--- config.mk ---
export PLATFORM = ihp-sg13g2
export DESIGN_NAME = button_conditioner
export DESIGN_NICKNAME = d
export VERILOG_FILES = /design/src/rtl/btn_pkg.sv /design/src/rtl/button_channel.sv /design/src/rtl/button_conditioner.sv
export SDC_FILE = /design/constraint.sdc
export NUM_CORES = 1
export LEC_CHECK = 0
export CAP_MARGIN = 25
export CORE_MARGIN = 17
export CORE_UTILIZATION = 65
export DETAILED_ROUTE_END_ITERATION = 10
export DONT_BUFFER_PORTS = 1
export PLACE_DENSITY = 0.85
export SLEW_MARGIN = 20
export SYNTH_ARGS = -nofsm -noshare
export SYNTH_HDL_FRONTEND = slang
export SYNTH_SLANG_ARGS = --single-unit
--- constraint.sdc ---
create_clock -name clk -period 1.35 [get_ports clk]
set_input_delay 0.135 -clock clk [delete_from_list [all_inputs] [get_ports clk]]
set_output_delay 0.135 -clock clk [all_outputs]
set_load 0.01 [all_outputs]
--- src/rtl/btn_pkg.sv ---
// btn_pkg: button indices, channel state encoding and a width helper
package btn_pkg;
  localparam int BTN_D = 0;
  localparam int BTN_R = 1;
  localparam int BTN_U = 2;
  localparam int BTN_L = 3;
  localparam int BTN_C = 4;
  localparam int NUM_BTN = 5;
  typedef enum logic [1:0] {IDLE, RISE_WAIT, HELD, FALL_WAIT} btn_state_t;
  function automatic int max2(input int a, input int b);
    return (a > b) ? a : b;
  endfunction
endpackage

--- src/rtl/button_channel.sv ---
// button_channel: synchronizer, debounce FSM and auto-repeat for one button
module button_channel
  import btn_pkg::*;
#(
  parameter int DEBOUNCE_CYCLES = 8,
  parameter int REPEAT_DELAY = 0,
  parameter int REPEAT_PERIOD = 16
) (
  input  logic clk,
  input  logic rst_n,
  input  logic raw,
  output logic level,
  output logic press,
  output logic rel
);
  localparam int CW = $clog2(DEBOUNCE_CYCLES + 1);
  localparam int RW = $clog2(max2(REPEAT_DELAY, REPEAT_PERIOD) + 1);
  logic sync1, sync2, rep, rep_n, level_n, press_n, rel_n;
  logic rising, waiting, start, cont, done, fire;
  btn_state_t state, state_n;
  logic [CW-1:0] cnt, cnt_n, cnt_inc;
  logic [RW-1:0] rcnt, rcnt_n, rtgt;
  always_comb begin
    rising = (state == IDLE) || (state == RISE_WAIT);
    waiting = (state == RISE_WAIT) || (state == FALL_WAIT);
    start = !waiting && (sync2 == (state == IDLE));
    cont = waiting && (sync2 == (state == RISE_WAIT));
    cnt_inc = (cnt == CW'(DEBOUNCE_CYCLES)) ? cnt : cnt + 1'b1;
    done = (start && DEBOUNCE_CYCLES == 1) || (cont && cnt_inc == CW'(DEBOUNCE_CYCLES));
    rtgt = rep ? RW'(REPEAT_PERIOD) : RW'(REPEAT_DELAY);
    fire = (REPEAT_DELAY > 0) && (RW'(rcnt + 1'b1) == rtgt);
    state_n = state;
    cnt_n = cnt;
    rcnt_n = rcnt;
    rep_n = rep;
    level_n = level;
    press_n = 1'b0;
    rel_n = 1'b0;
    if (done) begin
      state_n = rising ? HELD : IDLE;
      cnt_n = '0;
      level_n = rising;
      press_n = rising;
      rel_n = !rising;
      rcnt_n = '0;
      rep_n = 1'b0;
    end else if (start) begin
      state_n = rising ? RISE_WAIT : FALL_WAIT;
      cnt_n = CW'(1);
    end else if (cont) begin
      cnt_n = cnt_inc;
    end else if (waiting) begin
      // mismatch mid-wait: fall back; rcnt untouched so repeat resumes in phase
      state_n = rising ? IDLE : HELD;
      cnt_n = '0;
    end else if (state == HELD && REPEAT_DELAY > 0) begin
      rcnt_n = fire ? '0 : rcnt + 1'b1;
      rep_n = rep | fire;
      press_n = fire;
    end
  end
  always_ff @(posedge clk) begin
    if (!rst_n) begin
      {sync2, sync1} <= 2'b00;
      state <= IDLE;
      cnt <= '0;
      rcnt <= '0;
      rep <= 1'b0;
      level <= 1'b0;
      press <= 1'b0;
      rel <= 1'b0;
    end else begin
      {sync2, sync1} <= {sync1, raw};
      state <= state_n;
      cnt <= cnt_n;
      rcnt <= rcnt_n;
      rep <= rep_n;
      level <= level_n;
      press <= press_n;
      rel <= rel_n;
    end
  end
endmodule

--- src/rtl/button_conditioner.sv ---
// button_conditioner: five independent debounced button channels {C,L,U,R,D}
module button_conditioner
  import btn_pkg::*;
#(
  parameter int DEBOUNCE_CYCLES = 8,
  parameter int REPEAT_DELAY = 0,
  parameter int REPEAT_PERIOD = 16
) (
  input  logic               clk,
  input  logic               rst_n,
  input  logic [NUM_BTN-1:0] btn_raw,
  output logic [NUM_BTN-1:0] btn_level,
  output logic [NUM_BTN-1:0] btn_press,
  output logic [NUM_BTN-1:0] btn_release
);
  for (genvar i = 0; i < NUM_BTN; i++) begin : ch
    button_channel #(
      .DEBOUNCE_CYCLES(DEBOUNCE_CYCLES),
      .REPEAT_DELAY(REPEAT_DELAY),
      .REPEAT_PERIOD(REPEAT_PERIOD)
    ) u_ch (
      .clk(clk),
      .rst_n(rst_n),
      .raw(btn_raw[i]),
      .level(btn_level[i]),
      .press(btn_press[i]),
      .rel(btn_release[i])
    );
  end
endmodule

==> flow_metrics.tcl, run 1 <==
set metrics [dict create \
    status "finished with violations" \
    failed_checks "negative hold slack" \
    via_per_inst 5.72 \
    syn_inst 297 \
    dp.cells 332 \
    crit_type "register to register" \
    period_needed_ns 1.10 \
    wl_um 6900 \
    slew_headroom_pct 86.6 \
    finalHoldViolCount 2 \
    reg2regPathDepth 4 \
    clock_power_share_pct 19.3 \
    finalSetupViolCount 0 \
    max_stage_delay_ns 0.28 \
    core_um2 7260 \
    grt_pass1_vias 2005 \
    reg2reg_to "ch[1].u_ch.cnt[2]$_SDFFE_PP0P_" \
    insertedDiodeCount 0 \
    seqCellArea_um2 2690 \
    crit_fanout 8 \
    crit_required_ns 1.45 \
    drtAntennaViolNets 0 \
    worstSetupEndpointType "register" \
    hold_class "primary input to register" \
    critPathArrivalTime_ns 1.19 \
    power.switching_w 0.000425 \
    synth-seq-cells 55 \
    setup-tns-final_ns 0 \
    ctsLongestPathBuffers 2 \
    yosysWarnings 1 \
    fmax_ghz 0.913 \
    fin_crit_sh_pct 81.1 \
    num_rows 22 \
    cts.sinks 55 \
    worstHoldStart "rst_n" \
    cts_tree "done" \
    yosysUniqueCellTypes 27 \
    multi_input_area_um2 2010 \
    cp_cell_sequence "and3_1 -> a22oi_1 -> nand4_1 -> a21oi_1" \
    grt_util_all_layers_pct 6.96 \
    cts_setup_buffers 0 \
    wl_metal4_um 207 \
    rsz0062_at_grt "false" \
    syn_area_um2 5000 \
    gp_congestion 0.462 \
    r2r_start "ch[1].u_ch.cnt[0]$_SDFFE_PP0P_" \
    pwr_density_cell_nw_per_um2 535 \
    port_buffers 0 \
    wl_per_cell_um 19.6 \
    grt.overflow.total 0 \
    htreeDepth 3 \
    final_nets 360 \
    metal3WireLength_um 2940 \
    fp.dieH_um 122 \
    pin_count 22 \
    synth_area_per_cell_um2 16.8 \
    fill_cells 301 \
    drv_fanout 0 \
    drive_gt1_share_pct 2.56 \
    leakagePower_nw 137 \
    tap_cells 0 \
    die_width_um 122 \
    metal2Wirelength_um 3750 \
    vias 2015 \
    maxSlewViolCount 0 \
    initial_core_util_pct 68.8 \
    maxCapViolations 0 \
    drc 0 \
    antenna_found_initial 0 \
    internal-power_w 0.00254 \
    drt_pass1_iterations 4 \
    place_ws_ns 0.304 \
    synthToLayoutAreaGrowth_pct 10.9 \
    p_seq_share_pct 76.5 \
    clkTransAtPathRegs_ns 0.05 \
    die_area_um2 14800 \
    comb_power_share_pct 4.2 \
    whs_path_depth 1 \
    grt_pass1_wl_um 11400 \
    setup.worst_path.start_class "register" \
    ys_seq_area_share_pct 53.9 \
    timing.hold.ws_ns -0.00341 \
    reg2reg_slack_ns 0.25 \
    clock_latency_ns 0.23 \
    final_cells 352 \
    place_hpwl_um 4730 \
    vdd_drop_max_mv 6.53 \
    fin_util_pct 76.2 \
    fin_skew_ns 0.00382 \
    root_buffer "buf_4" \
    drt_iter0_markers 83 \
    crit_slowest_cell "a22oi_1" \
    setup_ws_ns 0.255 \
    final_cell_mix "dfrbpq_1 (55), tiehi (55), nand3_1 (26)" \
    cts-buffers-inserted 9 \
    hold_end "ch[4].u_ch.sync2$_SDFF_PN0_" \
    tightest_slew_ns 0.336 \
    grt_start_max_net_pins 41 \
    swShare_pct 14.3 \
]
critical path, delay by kind of cell, from the launching register on:
family | cells | cell delay [ns]
AOI/OAI and AO/OA | 2 | 0.40
and+or+nand+nor | 2 | 0.33
DFF | 1 | 0.23
worst max path at each step:
stage                                   startpoint                        endpoint  slack, ns  cells after the start
floorplan           ch[1].u_ch.cnt[0]$_SDFFE_PP0P_     ch[1].u_ch.press$_SDFF_PN0_       0.49                      5
global placement    ch[1].u_ch.cnt[0]$_SDFFE_PP0P_     ch[1].u_ch.press$_SDFF_PN0_       0.41                      4
detailed placement  ch[1].u_ch.cnt[0]$_SDFFE_PP0P_  ch[1].u_ch.cnt[2]$_SDFFE_PP0P_       0.30                      4
CTS                 ch[1].u_ch.cnt[0]$_SDFFE_PP0P_  ch[1].u_ch.cnt[2]$_SDFFE_PP0P_       0.29                      4
global route        ch[1].u_ch.cnt[0]$_SDFFE_PP0P_  ch[1].u_ch.cnt[2]$_SDFFE_PP0P_       0.19                      4
finish              ch[1].u_ch.cnt[0]$_SDFFE_PP0P_  ch[1].u_ch.cnt[2]$_SDFFE_PP0P_       0.25                      4
cell type report:
type	instances	share of cell area, %
Multi-Input combinational cell	199	36.3
Timing Repair Buffer	17	3.87
Clock inverter	1	0.0983
Inverter	16	1.57
Clock buffer	9	2.36
Sequential cell	55	48.6
Tie cell	55	7.21
synth_stat cells (all sizes together):
cell	number	share of area, %
dfrbpq	55	54
buf	26	4.0
nand3	26	4.7
a21oi	23	4.2
nor2	20	2.9
and2	19	3.4
inv	16	1.7
nor2b	13	2.4
nand2b	11	2.0
nand2	10	1.5
xor2	10	2.9
a22oi	9	2.0
and3	8	2.0
nand3b	8	2.0
a21o	7	1.8
o21ai	7	1.3
nand4	6	1.3
nor4	5	1.1
xnor2	5	1.5
mux2	4	1.5
nor3	3	0.54
a221oi	2	0.58
and4	1	0.29
or2	1	0.18
or3	1	0.25
tiehi	1	0.15
through the flow:
stage                     total power, W  area (um2)
after floorplan                  0.00239        5390
after global placement           0.00239        5240
after detailed placement         0.00240        5240
after CTS                        0.00298        5520
after global routing             0.00305        5540
final                            0.00296        5540
metal layers:
metal | track usage (%) | share of wire, % | vias up
Metal1 | - | - | 1102
Metal5 | 0 | 0 | -
Metal4 | 0.129 | 3.0 | 0
Metal3 | 9.94 | 43 | 49
Metal2 | 18.8 | 54 | 864
sequential cells by signal, indices dropped and copies added (netlist names):
signal         cells
ch.u_ch.sync2      5
ch.u_ch.cnt       20
ch.u_ch.sync1      5
ch.u_ch.press      5
ch.u_ch.rel        5
ch.u_ch.level      5
ch.u_ch.state     10
repair_timing:
| action | in CTS | in global routing |
|---|---|---|
| hold buffers | 9 | 1 |
| endpoints found under the hold margin | 8 | 5 |
| resized for setup | 0 | 0 |
logic make-up (layout without fill, tap and decap cells):
family / after synthesis / in the layout / synth area share, %
other cells: 1 / 55 / 0.145
flops: 55 / 55 / 53.9
compound gates: 48 / 48 / 9.76
simple gates: 132 / 132 / 24.6
mux: 4 / 4 / 1.45
buf+inv: 42 / 43 / 5.74
xor+xnor: 15 / 15 / 4.36
power by group through the flow:
stage / Sequential [W] / Combinational (W) / Clock (W)
after floorplan: 0.00228 / 0.000108 / 0
after global placement: 0.00230 / 0.0000958 / 0
after detailed placement: 0.00230 / 0.0000992 / 0
after CTS: 0.00227 / 0.000119 / 0.000593
after global routing: 0.00227 / 0.000143 / 0.000636
final: 0.00227 / 0.000126 / 0.000572
Note: power is estimated with default switching activity, not from simulation.
==> run 2: changes to the inputs <==
CORE_UTILIZATION = 56   (was 65)
PLACE_DENSITY = 0.78   (was 0.85)
clock period = 0.88 ns   (was 1.35 ns; I/O delays follow)
==> run 2 against run 1 <==
  * Cell area grew 10%
  * Utilization decreased by 4.7 points
  * Hold slack got worse by 0.049 ns
  * Clock-buffer cell count unchanged
  * The flow still finishes with violations (negative hold slack)
  * Sequential share of layout area is 4.1 points lower
  * Largest cell class unchanged
  * Clock skew is 0.0023 ns higher
  * Critical path depth is 1 higher
  * Combinational power rose by 77%
  * Maximum frequency up 29%
==> flow_metrics.tcl, run 2 (synthesis results as in run 1) <==
set metrics [dict create \
    tightest_slew_ns 0.198 \
    grt_start_max_net_pins 46 \
    crit_slowest_cell "dfrbpq_2" \
    finalSetupViolCount 0 \
    slew_headroom_pct 92.1 \
    num_rows 24 \
    crit_fanout 8 \
    pin_count 22 \
    top_register "ch.u_ch.cnt" \
    final_cell_mix "tiehi (55), dfrbpq_1 (43), buf_1 (42)" \
    fmax_ghz 1.17 \
    place_ws_ns -0.00305 \
    worstSetupEndpointType "register" \
    clock_latency_ns 0.23 \
    seqCellArea_um2 2720 \
    fill_cells 385 \
    ctsLongestPathBuffers 2 \
    grt_pass1_wl_um 11900 \
    cts-buffers-inserted 9 \
    clkTransAtPathRegs_ns 0.05 \
    crit_required_ns 0.98 \
    grt.overflow.total 0 \
    wl_um 7170 \
    initial_core_util_pct 58.5 \
    drt_pass1_iterations 4 \
    vdd_drop_max_mv 10.7 \
    crit_type "register to register" \
    max_stage_delay_ns 0.20 \
    finalHoldViolCount 13 \
    rsz0062_at_grt "true" \
    multi_input_area_um2 2100 \
    vias 2111 \
    tap_cells 0 \
    design_power_total_w 0.00457 \
    die_area_um2 16500 \
    antenna_found_initial 0 \
    status "finished with violations" \
    fp.dieH_um 128 \
    drv_fanout 0 \
    root_buffer "buf_4" \
    cts_tree "done" \
    drtAntennaViolNets 0 \
    wl_per_cell_um 17.9 \
    timing.hold.ws_ns -0.0522 \
    leakagePower_nw 186 \
    final_nets 409 \
    largestRegisters "ch.u_ch.cnt (20), ch.u_ch.state (10)" \
    core_um2 8530 \
    grt_util_all_layers_pct 6.24 \
    drt_iter0_markers 76 \
    reg2reg_slack_ns 0.03 \
    place_hpwl_um 5010 \
    failed_checks "negative hold slack" \
    ctsHoldBuffers 16 \
    via_per_inst 5.26 \
    critPathArrivalTime_ns 0.95 \
    htreeDepth 3 \
    pwr_density_cell_nw_per_um2 748 \
    fin_skew_ns 0.00614 \
    fin_crit_sh_pct 96.7 \
    final_common_cell "tiehi" \
    insertedDiodeCount 0 \
    grt_pass1_vias 2153 \
    cts.sinks 55 \
    period_needed_ns 0.851 \
    gp_congestion 0.470 \
    setup_ws_ns 0.0288 \
    maxSlewViolCount 0 \
    maxCapViolations 0 \
    cp_cell_sequence "and3_1 -> a22oi_1 -> buf_8 -> mux2_1 -> nand4_1" \
    synthToLayoutAreaGrowth_pct 22.1 \
    setup.worst_path.start_class "register" \
    hold_class "primary input to register" \
    largest_reg_flops 20 \
    die_width_um 128 \
    drc 0 \
    port_buffers 0 \
    drive_gt1_share_pct 11.5 \
]
-- run 2: cell types whose count changed in the layout (fill, tap and decap cells not counted), sizes merged --
| cell | previous run | this run |
|---|---|---|
| dlygate4sd3 | 10 | 16 |
| buf | 16 | 59 |
-- run 2: path summary, 6_finish.rpt --
path | to | depth (start not counted) | startpoint
worst min-delay path | ch[0].u_ch.cnt[3]$_SDFFE_PP0P_ | 2 | rst_n
worst max-delay path | ch[1].u_ch.level$_SDFFE_PN0P_ | 5 | ch[1].u_ch.cnt[0]$_SDFFE_PP0P_
worst min register to register | ch[2].u_ch.cnt[3]$_SDFFE_PP0P_ | 2 | ch[2].u_ch.cnt[3]$_SDFFE_PP0P_
worst max register to register | ch[1].u_ch.level$_SDFFE_PN0P_ | 5 | ch[1].u_ch.cnt[0]$_SDFFE_PP0P_
-- run 2: what timing repair did --
item,4_1_cts,5_1_grt
setup buffers,3,8
hold endpoints to repair,24,14
pin swaps,3,15
resized for setup,2,31
setup endpoints to repair,2,30
-- run 2: layer usage --
metal	GRT usage, %	wire length, um	part of all wire (%)
Metal5	0	0	0
Metal3	9.60	2960	41
Metal4	0	168	2.3
Metal2	16.1	4040	56
-- run 2: critical path, delay by kind of cell (launching register included) --
kind | cells | cell delay (ns)
AND/OR/NAND/NOR | 2 | 0.21
flip-flops | 1 | 0.20
multiplexers | 1 | 0.13
buffers and inverters | 1 | 0.11
AO/OA/AOI/OAI | 1 | 0.08
-- run 2: final cells by class --
type | instances | area share (%)
clock buffer | 9 | 2.14
clock inverter | 1 | 0.0892
inverter | 16 | 1.43
multi-input combinational | 199 | 34.4
sequential | 55 | 44.5
tie | 55 | 6.54
timing repair buffer | 66 | 10.9
-- run 2: through the flow --
stage / cells / utilization (%) / hold slack (ns) / setup TNS (ns) / area (um2)
floorplan: 351 / - / 0.179 / 0 / 5390
global placement: 364 / 64.5 / 0.181 / 0 / 5510
detailed placement: 364 / 64.5 / 0.181 / -0.00305 / 5510
CTS: 393 / 69.5 / -0.0473 / 0 / 5930
global route: 401 / 71.5 / -0.0600 / -0.261 / 6100
finish: 401 / 71.5 / -0.0522 / 0 / 6100
-- run 2: power breakdown --
group	internal, W	switching (W)
clock network	0.000381	0.000483
logic	0.000115	0.000108
registers	0.00343	0.0000469
total	0.00393	0.000638
